`src/rtl/hazard_unit_pkg.sv`:
```
// Shared constants for the ID-stage hazard unit: stage indices,
// pause/ALU codes and the in-flight scoreboard entry layout.
package hazard_unit_pkg;

    localparam int STG_EXE = 0;
    localparam int STG_MEM = 1;
    localparam int STG_WB  = 2;

    localparam int MAX_RADDR_W = 8;
    localparam int MAX_DEPTH   = 6;

    typedef enum logic [1:0] {
        PAUSE_NONE,
        PAUSE_STALL,
        PAUSE_FLUSH
    } pause_e;

    typedef enum logic [3:0] {
        ALU_ADD,
        ALU_SUB,
        ALU_AND,
        ALU_OR,
        ALU_XOR,
        ALU_SLL,
        ALU_SRL,
        ALU_SRA,
        ALU_SLT,
        ALU_SLTU
    } alu_op_e;

    // ready = first stage index whose stage_data carries the result
    typedef struct packed {
        logic                   valid;
        logic                   we;
        logic [MAX_RADDR_W-1:0] waddr;
        logic [2:0]             ready;
    } sb_entry_t;

    function automatic int fwd_sel_w(input int depth);
        return $clog2(depth + 1);
    endfunction

    localparam int FWD_SEL_W = fwd_sel_w(3);

endpackage

```
`src/rtl/hazard_unit_if.sv`:
```
// ID-stage <-> hazard unit bundle: operand requests in,
// stall / forwarded operands out.
interface hazard_unit_if #(
    parameter int XLEN    = 32,
    parameter int RADDR_W = 5,
    parameter int DEPTH   = 3
);
    localparam int SEL_W = hazard_unit_pkg::fwd_sel_w(DEPTH);

    logic                    id_valid;
    logic [RADDR_W-1:0]      id_rs;
    logic [RADDR_W-1:0]      id_rt;
    logic                    id_rs_used;
    logic                    id_rt_used;
    logic                    id_we;
    logic [RADDR_W-1:0]      id_waddr;
    logic                    id_is_load;
    logic [XLEN-1:0]         rs_rf_data;
    logic [XLEN-1:0]         rt_rf_data;
    logic [DEPTH*XLEN-1:0]   stage_data;
    logic                    flush;

    logic                    stall;
    logic [XLEN-1:0]         rs_data;
    logic [XLEN-1:0]         rt_data;
    logic [SEL_W-1:0]        rs_fwd_sel;
    logic [SEL_W-1:0]        rt_fwd_sel;
    logic [31:0]             stall_cnt;

    modport master (
        output id_valid, id_rs, id_rt, id_rs_used, id_rt_used,
        output id_we, id_waddr, id_is_load,
        output rs_rf_data, rt_rf_data, stage_data, flush,
        input  stall, rs_data, rt_data,
        input  rs_fwd_sel, rt_fwd_sel, stall_cnt
    );

    modport slave (
        input  id_valid, id_rs, id_rt, id_rs_used, id_rt_used,
        input  id_we, id_waddr, id_is_load,
        input  rs_rf_data, rt_rf_data, stage_data, flush,
        output stall, rs_data, rt_data,
        output rs_fwd_sel, rt_fwd_sel, stall_cnt
    );

endinterface

```
`src/rtl/hazard_unit_fwd_select.sv`:
```
// Per-operand youngest-match search over the scoreboard and
// operand mux; flags a hazard when the match is not yet forwardable.
module fwd_select
    import hazard_unit_pkg::*;
#(
    parameter int XLEN    = 32,
    parameter int RADDR_W = 5,
    parameter int DEPTH   = 3,
    parameter int SEL_W   = 2
) (
    input  logic                  used,
    input  logic [RADDR_W-1:0]    addr,
    input  logic [XLEN-1:0]       rf_data,
    input  sb_entry_t [DEPTH-1:0] sb,
    input  logic [DEPTH*XLEN-1:0] stage_data,
    output logic [XLEN-1:0]       data,
    output logic [SEL_W-1:0]      sel,
    output logic                  hazard
);

    logic [MAX_RADDR_W-1:0] addr_x;
    logic                   addr_nz;
    logic [DEPTH-1:0]       hit;

    assign addr_x  = MAX_RADDR_W'(addr);
    assign addr_nz = (addr != '0);

    always_comb begin
        hit = '0;
        for (int k = 0; k < DEPTH; k++) begin
            hit[k] = used && addr_nz && sb[k].valid && sb[k].we
                  && (sb[k].waddr == addr_x);
        end
    end

    // oldest first so the youngest hit overwrites
    always_comb begin
        data   = rf_data;
        sel    = '0;
        hazard = 1'b0;
        for (int k = DEPTH - 1; k >= 0; k--) begin
            if (hit[k]) begin
                if (k < int'(sb[k].ready)) begin
                    hazard = 1'b1;
                    data   = rf_data;
                    sel    = '0;
                end else begin
                    hazard = 1'b0;
                    data   = stage_data[k*XLEN +: XLEN];
                    sel    = SEL_W'(k + 1);
                end
            end
        end
    end

endmodule

```
`src/rtl/hazard_unit.sv`:
```
// ID-stage hazard unit: tracks in-flight writers, forwards
// operands and stalls on not-yet-ready load results.
module hazard_unit
    import hazard_unit_pkg::*;
#(
    parameter int XLEN       = 32,
    parameter int RADDR_W    = 5,
    parameter int DEPTH      = 3,
    parameter int LOAD_READY = 1
) (
    input  logic          clk,
    input  logic          rst,
    hazard_unit_if.slave  hu
);

    localparam int SEL_W = fwd_sel_w(DEPTH);

    sb_entry_t [DEPTH-1:0] sb_q;
    sb_entry_t             entry_in;
    logic                  rs_hazard;
    logic                  rt_hazard;
    logic                  stall;
    pause_e                pause;
    logic [31:0]           cnt_q;

    fwd_select #(
        .XLEN    (XLEN),
        .RADDR_W (RADDR_W),
        .DEPTH   (DEPTH),
        .SEL_W   (SEL_W)
    ) u_rs (
        .used       (hu.id_rs_used),
        .addr       (hu.id_rs),
        .rf_data    (hu.rs_rf_data),
        .sb         (sb_q),
        .stage_data (hu.stage_data),
        .data       (hu.rs_data),
        .sel        (hu.rs_fwd_sel),
        .hazard     (rs_hazard)
    );

    fwd_select #(
        .XLEN    (XLEN),
        .RADDR_W (RADDR_W),
        .DEPTH   (DEPTH),
        .SEL_W   (SEL_W)
    ) u_rt (
        .used       (hu.id_rt_used),
        .addr       (hu.id_rt),
        .rf_data    (hu.rt_rf_data),
        .sb         (sb_q),
        .stage_data (hu.stage_data),
        .data       (hu.rt_data),
        .sel        (hu.rt_fwd_sel),
        .hazard     (rt_hazard)
    );

    // a redirect kills ID outright, so it overrides any stall
    always_comb begin
        pause = PAUSE_NONE;
        unique case (1'b1)
            hu.flush:
                pause = PAUSE_FLUSH;
            !hu.flush && hu.id_valid && (rs_hazard || rt_hazard):
                pause = PAUSE_STALL;
            default:
                pause = PAUSE_NONE;
        endcase
    end

    assign stall = (pause == PAUSE_STALL);

    always_comb begin
        entry_in = '0;
        if (pause == PAUSE_NONE && hu.id_valid) begin
            entry_in.valid = 1'b1;
            entry_in.we    = hu.id_we;
            entry_in.waddr = MAX_RADDR_W'(hu.id_waddr);
            entry_in.ready = hu.id_is_load ? 3'(LOAD_READY) : 3'd0;
        end
    end

    always_ff @(posedge clk) begin
        if (rst) begin
            sb_q  <= '0;
            cnt_q <= '0;
        end else begin
            sb_q <= {sb_q[DEPTH-2:0], entry_in};
            if (stall && cnt_q != 32'hFFFF_FFFF) begin
                cnt_q <= cnt_q + 32'd1;
            end
        end
    end

    assign hu.stall     = stall;
    assign hu.stall_cnt = cnt_q;

endmodule

```
`src/flat_wrapper.sv`:
```
// flat-port wrapper written by rule: the top's interface ports become plain ports
module hazard_unit_flat import hazard_unit_pkg::*;
#(
    parameter int XLEN       = 32,
    parameter int RADDR_W    = 5,
    parameter int DEPTH      = 3,
    parameter int LOAD_READY = 1
)
  (clk, rst, hu_id_valid, hu_id_rs, hu_id_rt, hu_id_rs_used, hu_id_rt_used, hu_id_we, hu_id_waddr, hu_id_is_load, hu_rs_rf_data, hu_rt_rf_data, hu_stage_data, hu_flush, hu_stall, hu_rs_data, hu_rt_data, hu_rs_fwd_sel, hu_rt_fwd_sel, hu_stall_cnt);
  hazard_unit_if #(.XLEN(XLEN), .RADDR_W(RADDR_W), .DEPTH(DEPTH)) hu_i ();
  input  logic clk;
  input  logic rst;
  input wire logic [$bits(hu_i.id_valid)-1:0] hu_id_valid;
  input wire logic [$bits(hu_i.id_rs)-1:0] hu_id_rs;
  input wire logic [$bits(hu_i.id_rt)-1:0] hu_id_rt;
  input wire logic [$bits(hu_i.id_rs_used)-1:0] hu_id_rs_used;
  input wire logic [$bits(hu_i.id_rt_used)-1:0] hu_id_rt_used;
  input wire logic [$bits(hu_i.id_we)-1:0] hu_id_we;
  input wire logic [$bits(hu_i.id_waddr)-1:0] hu_id_waddr;
  input wire logic [$bits(hu_i.id_is_load)-1:0] hu_id_is_load;
  input wire logic [$bits(hu_i.rs_rf_data)-1:0] hu_rs_rf_data;
  input wire logic [$bits(hu_i.rt_rf_data)-1:0] hu_rt_rf_data;
  input wire logic [$bits(hu_i.stage_data)-1:0] hu_stage_data;
  input wire logic [$bits(hu_i.flush)-1:0] hu_flush;
  output wire logic [$bits(hu_i.stall)-1:0] hu_stall;
  output wire logic [$bits(hu_i.rs_data)-1:0] hu_rs_data;
  output wire logic [$bits(hu_i.rt_data)-1:0] hu_rt_data;
  output wire logic [$bits(hu_i.rs_fwd_sel)-1:0] hu_rs_fwd_sel;
  output wire logic [$bits(hu_i.rt_fwd_sel)-1:0] hu_rt_fwd_sel;
  output wire logic [$bits(hu_i.stall_cnt)-1:0] hu_stall_cnt;
  assign hu_i.id_valid = hu_id_valid;
  assign hu_i.id_rs = hu_id_rs;
  assign hu_i.id_rt = hu_id_rt;
  assign hu_i.id_rs_used = hu_id_rs_used;
  assign hu_i.id_rt_used = hu_id_rt_used;
  assign hu_i.id_we = hu_id_we;
  assign hu_i.id_waddr = hu_id_waddr;
  assign hu_i.id_is_load = hu_id_is_load;
  assign hu_i.rs_rf_data = hu_rs_rf_data;
  assign hu_i.rt_rf_data = hu_rt_rf_data;
  assign hu_i.stage_data = hu_stage_data;
  assign hu_i.flush = hu_flush;
  assign hu_stall = hu_i.stall;
  assign hu_rs_data = hu_i.rs_data;
  assign hu_rt_data = hu_i.rt_data;
  assign hu_rs_fwd_sel = hu_i.rs_fwd_sel;
  assign hu_rt_fwd_sel = hu_i.rt_fwd_sel;
  assign hu_stall_cnt = hu_i.stall_cnt;
  hazard_unit #(.XLEN(XLEN), .RADDR_W(RADDR_W), .DEPTH(DEPTH), .LOAD_READY(LOAD_READY)) u_core (.clk(clk), .rst(rst), .hu(hu_i));
endmodule
```
`config.mk`:
```
export PLATFORM = asap7
export DESIGN_NAME = hazard_unit_flat
export DESIGN_NICKNAME = d
export VERILOG_FILES = /design/src/rtl/hazard_unit_pkg.sv /design/src/rtl/hazard_unit_if.sv /design/src/rtl/hazard_unit_fwd_select.sv /design/src/rtl/hazard_unit.sv /design/src/flat_wrapper.sv
export SDC_FILE = /design/constraint.sdc
export NUM_CORES = 1
export LEC_CHECK = 0
export BUFFER_PORTS_ARGS = -buffer_cell BUFx2_ASAP7_75t_R
export CORE_UTILIZATION = 45
export CORNER = TC
export DETAILED_ROUTE_END_ITERATION = 8
export PLACE_DENSITY = 0.75
export SYNTH_ARGS = -nofsm -noshare
export SYNTH_HDL_FRONTEND = slang
export SYNTH_SLANG_ARGS = --single-unit
```
`constraint.sdc`:
```
# times in ps, capacitances in fF
create_clock -name clk -period 710 [get_ports clk]
set_clock_uncertainty 10 [all_clocks]
set_input_delay 142 -clock clk [delete_from_list [all_inputs] [get_ports clk]]
set_output_delay 142 -clock clk [all_outputs]
set_load 1 [all_outputs]
```
# After elaboration in Yosys (flattened, before gate mapping)
# Index checks and enable logic that the tools add are counted.
# op_classes
addsub	1
n_lt_le_gt_ge	3
n_eq_ne	8
n_mux	33
bitwise_logic	1
reduce_logical	30
# op_table
cell	n
32-bit 2-to-1 mux	12
8-bit by 5-bit == test with 1-bit output	6
32-bit by 1-bit adder with 32-bit output, second input constant	1
32-bit inequality test, second input constant	1
1-bit logical AND	24
2-bit 2-to-1 mux	8
13-bit 2-to-1 mux	1
1-bit 2-to-1 mux	11
5-bit nonzero test	2
1-bit by 3-bit less-than comparator with 1-bit output, first input constant	2
2-bit case mux with 2 select lines	1
2-bit by 3-bit less-than comparator with 1-bit output, first input constant	1
2-bit by 1-bit == test with 1-bit output, second input constant	1
2-bit logical NOT	1
2-bit OR reduction	1
1-bit logical NOT	1
1-bit logical OR	1
1-bit NOT	1
# totals
register_bits	71
output_inout_bits	101
word_cells	90

# Depth between registers and ports, before layout
# Gate-level depths: netlist of the first run.
# depth
ltp_word	15
mapped_depth	9
ltp_nobuf	6

# Modules after synthesis
# A second synthesis of the first run with hierarchy kept.
# unflattened
hier_cells	1006
area_unflattened_um2	107.367
# modules_own_cells
module	instances	cells_per_inst	area_per_inst_um2
fwd_select	2	355	34.861
hazard_unit	1	296	37.646

# Least setup slack after synthesis of the first run
# OpenSTA, ideal clock, no wires.
# synth_timing
path_kind	input-to-output
startpoint	in hu_id_rt[1]
endpoint	out hu_rt_data[23]
arrival_time_ps	411.6
required_ps	558.0
slack_ps	146.4
cell_stages	9
cell_sequence	BUFx2 XNOR2x2 OR4x1 OR5x1 BUFx2 BUFx2 OR3x1 OA21x2 OA21x2
# synth_via
elab_chain_len	8
word_cells_on_any_way	17
cone_classes	3 x eq/ne; 3 x mux; 11 x reduce/logical
# synth_rtl
element	line	text
start, declared	flat_wrapper.sv:15	input wire logic [$bits(hu_i.id_rt)-1:0] hu_id_rt;
5-bit nonzero test	hazard_unit_fwd_select.sv:26	assign addr_nz = (addr != '0);
1-bit logical AND (3 in series)	hazard_unit_fwd_select.sv:31	hit[k] = used && addr_nz && sb[k].valid && sb[k].we
1-bit logical AND	hazard_unit_fwd_select.sv:32	&& (sb[k].waddr == addr_x);
32-bit 2-to-1 mux (2 in series)	hazard_unit_fwd_select.sv:42	if (hit[k]) begin
32-bit 2-to-1 mux (*)	hazard_unit_fwd_select.sv:42	
end, declared	flat_wrapper.sv:27	output wire logic [$bits(hu_i.rt_data)-1:0] hu_rt_data;
# Every way passes the cells marked *; elsewhere a longest branch is shown, timed or not.

# Final worst setup path of the first run
# layout_timing
startpoint	in hu_id_rt[0]
endpoint	out hu_rt_data[27]
# Same word-level chain as after synthesis.

==> results.toml, run 1 <==
[outcome]
outcome = "finished clean"

[logic_synthesis]
yosysSeqAreaShare_pct = 17.67
synth_top_cell_by_area = "DFFHQNx1"
syn_area_um2 = 89.13
synth_fp_nets = 1002
synthTopCellsByArea = "DFFHQNx1 (18%), OA21x2 (15%), AO21x1 (14%)"
ys_warn_count = 1
ys_ff_latch = 54
yosys.cell_types.count = 28
synth.avg_cell_area_um2 = 0.1088
synth_top_area_share_pct = 17.67
synth_top_flop_cell = "DFFHQNx1"
ys_async_sr_fraction_pct = 0
syn_inst = 819

[final_layout]
fillers = 1123
antenna_cells = 0
drive_above_1_share_pct = 58.24
fin_area_um2 = 109.8
instances_no_fill = 1158
nets = 1238
syn_to_final_growth_pct = 23.20

[die]
die_area_um2 = 258.3
core-area_um2 = 193.3
chipWidth_um = 16.07
pin_count = 284
die_h_um = 16.07
rows = 51
start_util_pct = 46.10

[grt]
grt_max_degree = 66
grt_util_all_layers_pct = 13.01
grt_overflow = 0
grt_pass1_wl_um = 4356
grt_pass1_vias = 8109

[clock_network]
cts_buffers = 5
post_cts_resized = 0
cts.clk_slew.worst_paths_ps = 28
cts_hold_buf = 0
clkLatencyLatePin_ps = 61
cts_setup_buffers = 0
cts_num_sinks = 54
root_buffer = "BUFx4"
cts_tree = "built"
clockBufferDepth = 2
ctsHtreeMaxLevel = 2

[worst_setup_path]
reg2reg_from = "u_core.sb_q[3]"
ff2ff_path_depth = 7
cp.arrival_ps = 474
crit_chain = "BUFx2 -> XNOR2x2 -> OR4x1 -> OR5x1 -> BUFx3 -> OR3x1 -> OA21x2 -> OA21x2 -> BUFx2"
reg2reg_to = "u_core.hu.stall_cnt[19]"
endpoint_kind = "primary output"
path_class = "in -> out"
reg2reg_slack_ps = 278
cp-start-kind = "input port"
cp_slowest_cell = "OR5x1"
worstPathMaxFanout = 30
cp.required_ps = 558
slowest_delay_ps = 66

[job]
maxCapViolCount = 0

[timing]
final-setup-viol-count = 0
worst_slew_pin_slew_ps = 250.5
period_share_pct = 88.11
fin_setup_tns_ps = 0
rsz0062_at_grt = "no"
min_period_ps = 625.6
hold_violations = 0
finalMaxSlewViolations = 0
max_freq_mhz = 1599
relSlewSlack_pct = 21.73

[worst_hold_path]
hold_end = "u_core.sb_q[24]"
hold_path.startpoint = "u_core.sb_q[11]"
hp-class = "reg -> reg"
hold_path_depth = 1

[detailed_routing]
remaining_drc_errors = 0
wl_per_cell_um = 2.512
num_vias = 9001
ant_nets = 0
first_pass_iters = 4
via_per_inst = 7.773
drt-initial-drc-count = 148
wl_um = 2909

[power]
power_density_nw_per_um2 = 1911
vdd_drop_max_uv = 819.3
power_leakage_nw = 102.9

[place]
place.port_buffers = 283
placed_cell_area_um2 = 108.8
dpl.hpwl_um = 2143
gp_congestion = 0.5920
dp_cells = 1149
## worst max-delay path: cells and delay by family
family / cells / cell delay (ps)
AO/OA/AOI/OAI: 2 / 36
XOR/XNOR: 1 / 38
buffers and inverters: 3 / 92
AND/OR/NAND/NOR: 3 / 146
## routing by layer
metal / routed length [um] / vias to the layer above / GRT usage [%]
M5: 141 / 2 / 3.892
M4: 381 / 167 / 3.645
M3: 1337 / 831 / 25.70
M2: 1047 / 4621 / 29.99
M7: 0 / - / 0
M6: 0 / 2 / 0
M1: - / 3378 / -
## sequential cells by signal (all words and copies together), names as in the netlist
signal / cells
u_core.hu.stall_cnt: 32
u_core.sb_q: 22
## how the worst max path moves through the flow
stage / from / to / slack [ps]
3_3_place_gp: hu_id_rt[1] / hu_rt_data[30] / 98
4_1_cts: hu_id_rt[1] / hu_rt_data[27] / 96
6_report: hu_id_rt[0] / hu_rt_data[27] / 84
2_1_floorplan: hu_id_rt[1] / hu_rt_data[23] / 146
3_5_place_dp: hu_id_rt[1] / hu_rt_data[27] / 97
5_1_grt: hu_id_rt[1] / hu_rt_data[27] / 77
## kinds of logic after synthesis
family / Yosys count / synth area share (%)
buffers and inverters: 107 / 7.656
DFF: 54 / 17.67
and+or+nand+nor: 308 / 31.85
xor gates and xnor gates: 29 / 5.218
AOI/OAI and AO/OA: 321 / 37.61
## final cells by class
| cell class | count | area [um2] | share of cell area, % |
|---|---|---|---|
| flip-flops and latches | 54 | 15.75 | 14.34 |
| clock buffers | 7 | 0.6998 | 0.6374 |
| clock inverters | 1 | 0.1166 | 0.1062 |
| multi-input cells | 658 | 66.56 | 60.62 |
| well taps | 102 | 2.974 | 2.709 |
| repair buffers | 296 | 21.94 | 19.98 |
| inverters | 40 | 1.764 | 1.607 |
## cells in the mapped netlist, drive strengths merged, types with 14 or more instances
library cell  instances
OR4                  14
AND3                 18
DFFHQN               54
OR3                  83
NOR2                 26
INV                  40
BUF                  67
OA211                14
XNOR2                18
AO21                139
NAND2                16
AND2                108
OA21                132
## power by group
group          total, mW  switching, mW  internal, mW
Combinational     0.0711         0.0267        0.0443
Sequential        0.0910       0.000892        0.0901
Clock             0.0477         0.0298        0.0178
Total              0.210         0.0574         0.152
## per-stage QoR
step	hold WS, ps	util [%]	total power, mW	setup slack, ps
5_1_grt	49.21	56.79	0.2153	76.67
3_3_place_gp	46.50	56.27	0.1655	98.19
4_1_cts	45.89	56.69	0.2102	96.46
3_5_place_dp	46.29	56.27	0.1658	96.96
2_1_floorplan	44.07	-	0.1356	146.4
6_report	45.74	56.79	0.2098	84.44
## placed cells by master, fill, tap and decap left out, types with 4 or more instances in the layout
cell	count
BUFx2	284
AO21x1	139
OA21x2	132
AND2x2	108
OR3x1	83
DFFHQNx1	54
INVx1	39
NOR2x1	26
XNOR2x2	18
AND3x1	18
NAND2x1	16
OR4x1	14
OA211x2	14
XOR2x2	11
OR2x2	11
AO31x2	11
BUFx3	11
OR5x1	10
AOI21x1	8
AND5x1	7
OAI21x1	7
AND4x1	6
NOR3x1	5
OA31x2	5
BUFx4	5
NAND3x1	4
AOI211x1	4
Note: power is estimated with default switching activity, not from simulation.
==> inputs of run 2 (changes only) <==
Settings changed: MAX_ROUTING_LAYER set to M5.
==> results.toml, run 2 (same netlist as run 1, synthesis figures left out) <==
[outcome]
outcome = "finished clean"

[place]
placed_cell_area_um2 = 108.8
dpl.hpwl_um = 2124
place.port_buffers = 283
post-place-ws_ps = 96.11
dp_cells = 1149
gp_congestion = 0.6361

[worst_setup_path]
crit_path_start = "hu_id_rt[0]"
crit_family = "simple AND/OR/NAND/NOR gates"
cp.arrival_ps = 472
cp.buffers_inverters = 3
slowest_delay_ps = 66
cp_slowest_cell = "OR5x1"
worstPathMaxFanout = 30
path_class = "in -> out"
reg2reg_to = "u_core.hu.stall_cnt[17]"
ff2ff_path_depth = 7
reg2reg_slack_ps = 281
crit_chain = "BUFx2 -> XNOR2x2 -> OR4x1 -> OR5x1 -> BUFx3 -> OR3x1 -> OA21x2 -> OA21x2 -> BUFx2"
path_depth = 9
cp-start-kind = "input port"
endpoint_kind = "primary output"
reg2reg_from = "u_core.sb_q[3]"
cp.required_ps = 558

[detailed_routing]
wl_um = 2882
ant_nets = 0
m2_length_um = 1068
first_pass_iters = 4
m4_length_um = 338
wl_m3_um = 1333
drt-initial-drc-count = 237
num_vias = 8891
remaining_drc_errors = 0
wl_per_cell_um = 2.491
via_per_inst = 7.685

[clock_network]
root_buffer = "BUFx4"
ctsHtreeMaxLevel = 2
cts_buffers = 5
cts_num_sinks = 54
cts_tree = "built"
clkLatencyLatePin_ps = 60
clockBufferDepth = 2
cts_hold_buf = 0
cts_setup_buffers = 0
post_cts_resized = 0
cts.clk_slew.worst_paths_ps = 27

[final_layout]
drive_above_1_share_pct = 58.20
fin_area_um2 = 109.7
antenna_cells = 0
fillers = 1131
final_common_cell = "BUFx2"
largest_reg_flops = 32
final_util_pct = 56.73
syn_to_final_growth_pct = 23.06
multiInputGateArea_um2 = 66.56
instances_no_fill = 1157
layout_common_cells = "BUFx2 (283), AO21x1 (139), OA21x2 (132)"
seqCellArea_um2 = 15.75
nets = 1238

[timing]
layout_setup_ws_ps = 86.03
rsz0062_at_grt = "no"
finalMaxSlewViolations = 0
fin_setup_tns_ps = 0
final-setup-viol-count = 0
worst_slew_pin_slew_ps = 247.0
min_period_ps = 624.0
relSlewSlack_pct = 22.80
hold_violations = 0
max_freq_mhz = 1603
period_share_pct = 87.88

[job]
maxCapViolCount = 0

[grt]
grt_util_all_layers_pct = 16.72
grt_max_degree = 66
grt_pass1_vias = 8088
grt_overflow = 0
grt_pass1_wl_um = 4333

[die]
chipWidth_um = 16.07
die_h_um = 16.07
rows = 51
start_util_pct = 46.10
core-area_um2 = 193.3
die_area_um2 = 258.3
pin_count = 284

[worst_hold_path]
hold_path.startpoint = "u_core.sb_q[11]"
hold_path_depth = 1
hold_end = "u_core.sb_q[24]"
hp-class = "reg -> reg"

[power]
power_density_nw_per_um2 = 1877
power_leakage_nw = 102.8
vdd_drop_max_uv = 824.9
run 2: through the flow:
step                hold WS, ps  total power, mW
finish                    48.18           0.2059
detailed placement        46.88           0.1658
global route              49.42           0.2114
CTS                       46.67           0.2064
global placement          46.56           0.1655
floorplan                 44.07           0.1356
run 2: worst max path at each step:
stage               slack, ps        endpoint
floorplan                 146  hu_rt_data[23]
global placement           97   hu_rt_data[1]
detailed placement         96  hu_rt_data[29]
CTS                        96  hu_rt_data[29]
global route               82  hu_rt_data[27]
finish                     86  hu_rt_data[29]
run 2: power breakdown:
group | switching [mW] | leakage [nW] | internal (mW)
Clock | 0.0277 | 0.810 | 0.0161
Combinational | 0.0267 | 90.1 | 0.0443
Sequential | 0.000887 | 11.8 | 0.0901
Total | 0.0553 | 103 | 0.151
run 2: cell type report:
class | instances | share of cell area [%]
clock buffer | 6 | 0.5716
clock inverter | 1 | 0.06646
inverter | 40 | 1.608
multi-input combinational | 658 | 60.68
sequential | 54 | 14.36
tap | 102 | 2.712
timing repair buffer | 296 | 20.01
run 2: worst register-to-register path, stage by stage (launching register included):
cell      delay, ps
DFFHQNx1         77
XOR2x2           46
AND5x1           43
NAND2x1          11
BUFx3            44
AO21x1           94
OR4x1            65
OA211x2          37
run 2: metal layers:
layer / GRT usage [%] / part of all wire (%)
M7: - / 0
M6: - / 0
M5: 3.829 / 4.9
M4: 2.907 / 12
M3: 25.75 / 46
M2: 29.93 / 37
==> inputs of run 3 (changes only) <==
Settings changed: PLACE_DENSITY 0.75 to 0.73, SYNTH_HIERARCHICAL set to 1, SYNTH_MINIMUM_KEEP_SIZE set to 0.
==> results.toml, run 3 <==
[outcome]
outcome = "finished clean"

[die]
start_util_pct = 46.12
die_area_um2 = 304.3
chipWidth_um = 17.44
die_h_um = 17.44
pin_count = 284
core-area_um2 = 232.7
rows = 56

[power]
p_seq_share_pct = 35.9
switching_share_pct = 28.78
power_density_nw_per_um2 = 2026
p_int_mw = 0.1865
pwr-share-comb_pct = 36.3
power_leakage_nw = 120.5
vdd_drop_max_uv = 1423
switchingPower_mw = 0.07540
clkPwrFrac_pct = 27.9

[timing]
relSlewSlack_pct = 11.29
period_share_pct = 89.56
final-setup-viol-count = 0
hold_violations = 0
finalMaxSlewViolations = 0
fin_setup_tns_ps = 0
worst_slew_pin_slew_ps = 283.9
min_period_ps = 635.9
rsz0062_at_grt = "no"
max_freq_mhz = 1573

[final_layout]
drive_above_1_share_pct = 50.78
fillers = 1401
layout_common_cells = "BUFx2 (283), AO21x1 (207), AND2x2 (139)"
final_common_cell = "BUFx2"
nets = 1456
fin_area_um2 = 129.4
syn_to_final_growth_pct = 20.53
largest_reg_flops = 32
seqCellArea_um2 = 16.33
multiInputGateArea_um2 = 80.79
antenna_cells = 0

[logic_synthesis]
syn_area_um2 = 107.3
synth.avg_cell_area_um2 = 0.1068
ys_warn_count = 35
syn_inst = 1005

[clock_network]
ctsHtreeMaxLevel = 2
cts_hold_buf = 0
clockBufferDepth = 2
cts_tree = "built"
cts_num_sinks = 56
post_cts_resized = 0
cts_buffers = 5
clkLatencyLatePin_ps = 61
cts_setup_buffers = 0
cts.clk_slew.worst_paths_ps = 32
root_buffer = "BUFx4"

[detailed_routing]
top_layer_used = "M5"
wl_m3_um = 1648
drt-initial-drc-count = 211
ant_nets = 0
wl_per_cell_um = 2.561
first_pass_iters = 4
num_vias = 10860
m2_length_um = 1288
m4_length_um = 471
wl_um = 3550
remaining_drc_errors = 0
via_per_inst = 7.833

[worst_setup_path]
cp.arrival_ps = 484
endpoint_kind = "primary output"
worstPathMaxFanout = 13
path_class = "in -> out"
cp.required_ps = 558
ff2ff_path_depth = 13
cp-start-kind = "input port"

[place]
place.port_buffers = 283
placed_cell_area_um2 = 127.9
dpl.hpwl_um = 2499
gp_congestion = 0.6364

[grt]
grt_overflow = 0
grt_util_all_layers_pct = 17.26
grt_max_degree = 36
grt_pass1_wl_um = 5193
grt_pass1_vias = 9948

[job]
maxCapViolCount = 0

[worst_hold_path]
hold_path_depth = 1
hp-class = "reg -> reg"
[run 3: cell types whose count changed in the layout (fill, tap and decap cells not counted), moves of 41 or more]
cell,change
AND4x1,+70
AO21x1,+68
OA22x2,+64
OR3x1,-59
OA21x2,-57
TIELOx1,+48
INVx1,+41
[run 3: final cells by class]
| class | count | share of cell area [%] |
|---|---|---|
| sequential | 56 | 12.62 |
| inverter | 81 | 2.750 |
| multi-input combinational | 785 | 62.45 |
| tie | 48 | 1.623 |
| clock inverter | 1 | 0.07890 |
| tap | 112 | 2.525 |
| timing repair buffer | 296 | 16.87 |
| clock buffer | 7 | 1.071 |
[run 3: critical path: stages]
cell and delay [ps]:
BUFx2 22, OR5x1 58, NAND2x1 18, OR5x1 35
INVx1 13, OR3x1 28, OA21x2 18, NOR2x1 20
OR3x1 57, INVx2 37, BUFx2 31
[run 3: routing by layer]
layer  up-vias  track usage, %
M7           -               -
M3         953           27.45
M5           0           3.142
M1        4122               -
M2        5629           29.68
M4         152           3.955
M6           0               -
[run 3: power groups by stage]
stage / sequential, mW / clock [mW] / combinational [mW]
CTS: 0.0940 / 0.0740 / 0.0923
finish: 0.0939 / 0.0730 / 0.0951
floorplan: 0.0981 / 0 / 0.0602
global placement: 0.0981 / 0 / 0.0915
detailed placement: 0.0981 / 0 / 0.0921
global route: 0.0940 / 0.0765 / 0.0985
[run 3: path summary, 6_finish.rpt]
path / endpoint / start / slack (ps)
worst max register to register: u_core/hu.stall_cnt[25] / u_core/sb_q[11] / 167
worst min-delay path: u_core/sb_q[26] / u_core/sb_q[13] / 39
worst max-delay path: hu_stall / hu_id_rs[0] / 74
worst min register to register: u_core/sb_q[26] / u_core/sb_q[13] / 39
[run 3: metrics by stage]
stage / power (mW) / std cells / utilization [%] / setup slack [ps] / hold slack (ps)
detailed placement: 0.1902 / 1378 / 54.95 / 81.06 / 39.61
global route: 0.2689 / 1386 / 55.59 / 61.76 / 39.77
CTS: 0.2602 / 1386 / 55.59 / 80.97 / 39.32
global placement: 0.1897 / 1378 / 54.95 / 83.96 / 39.23
floorplan: 0.1583 / 1052 / - / 185.7 / 38.86
finish: 0.2620 / 1386 / 55.59 / 74.13 / 38.77
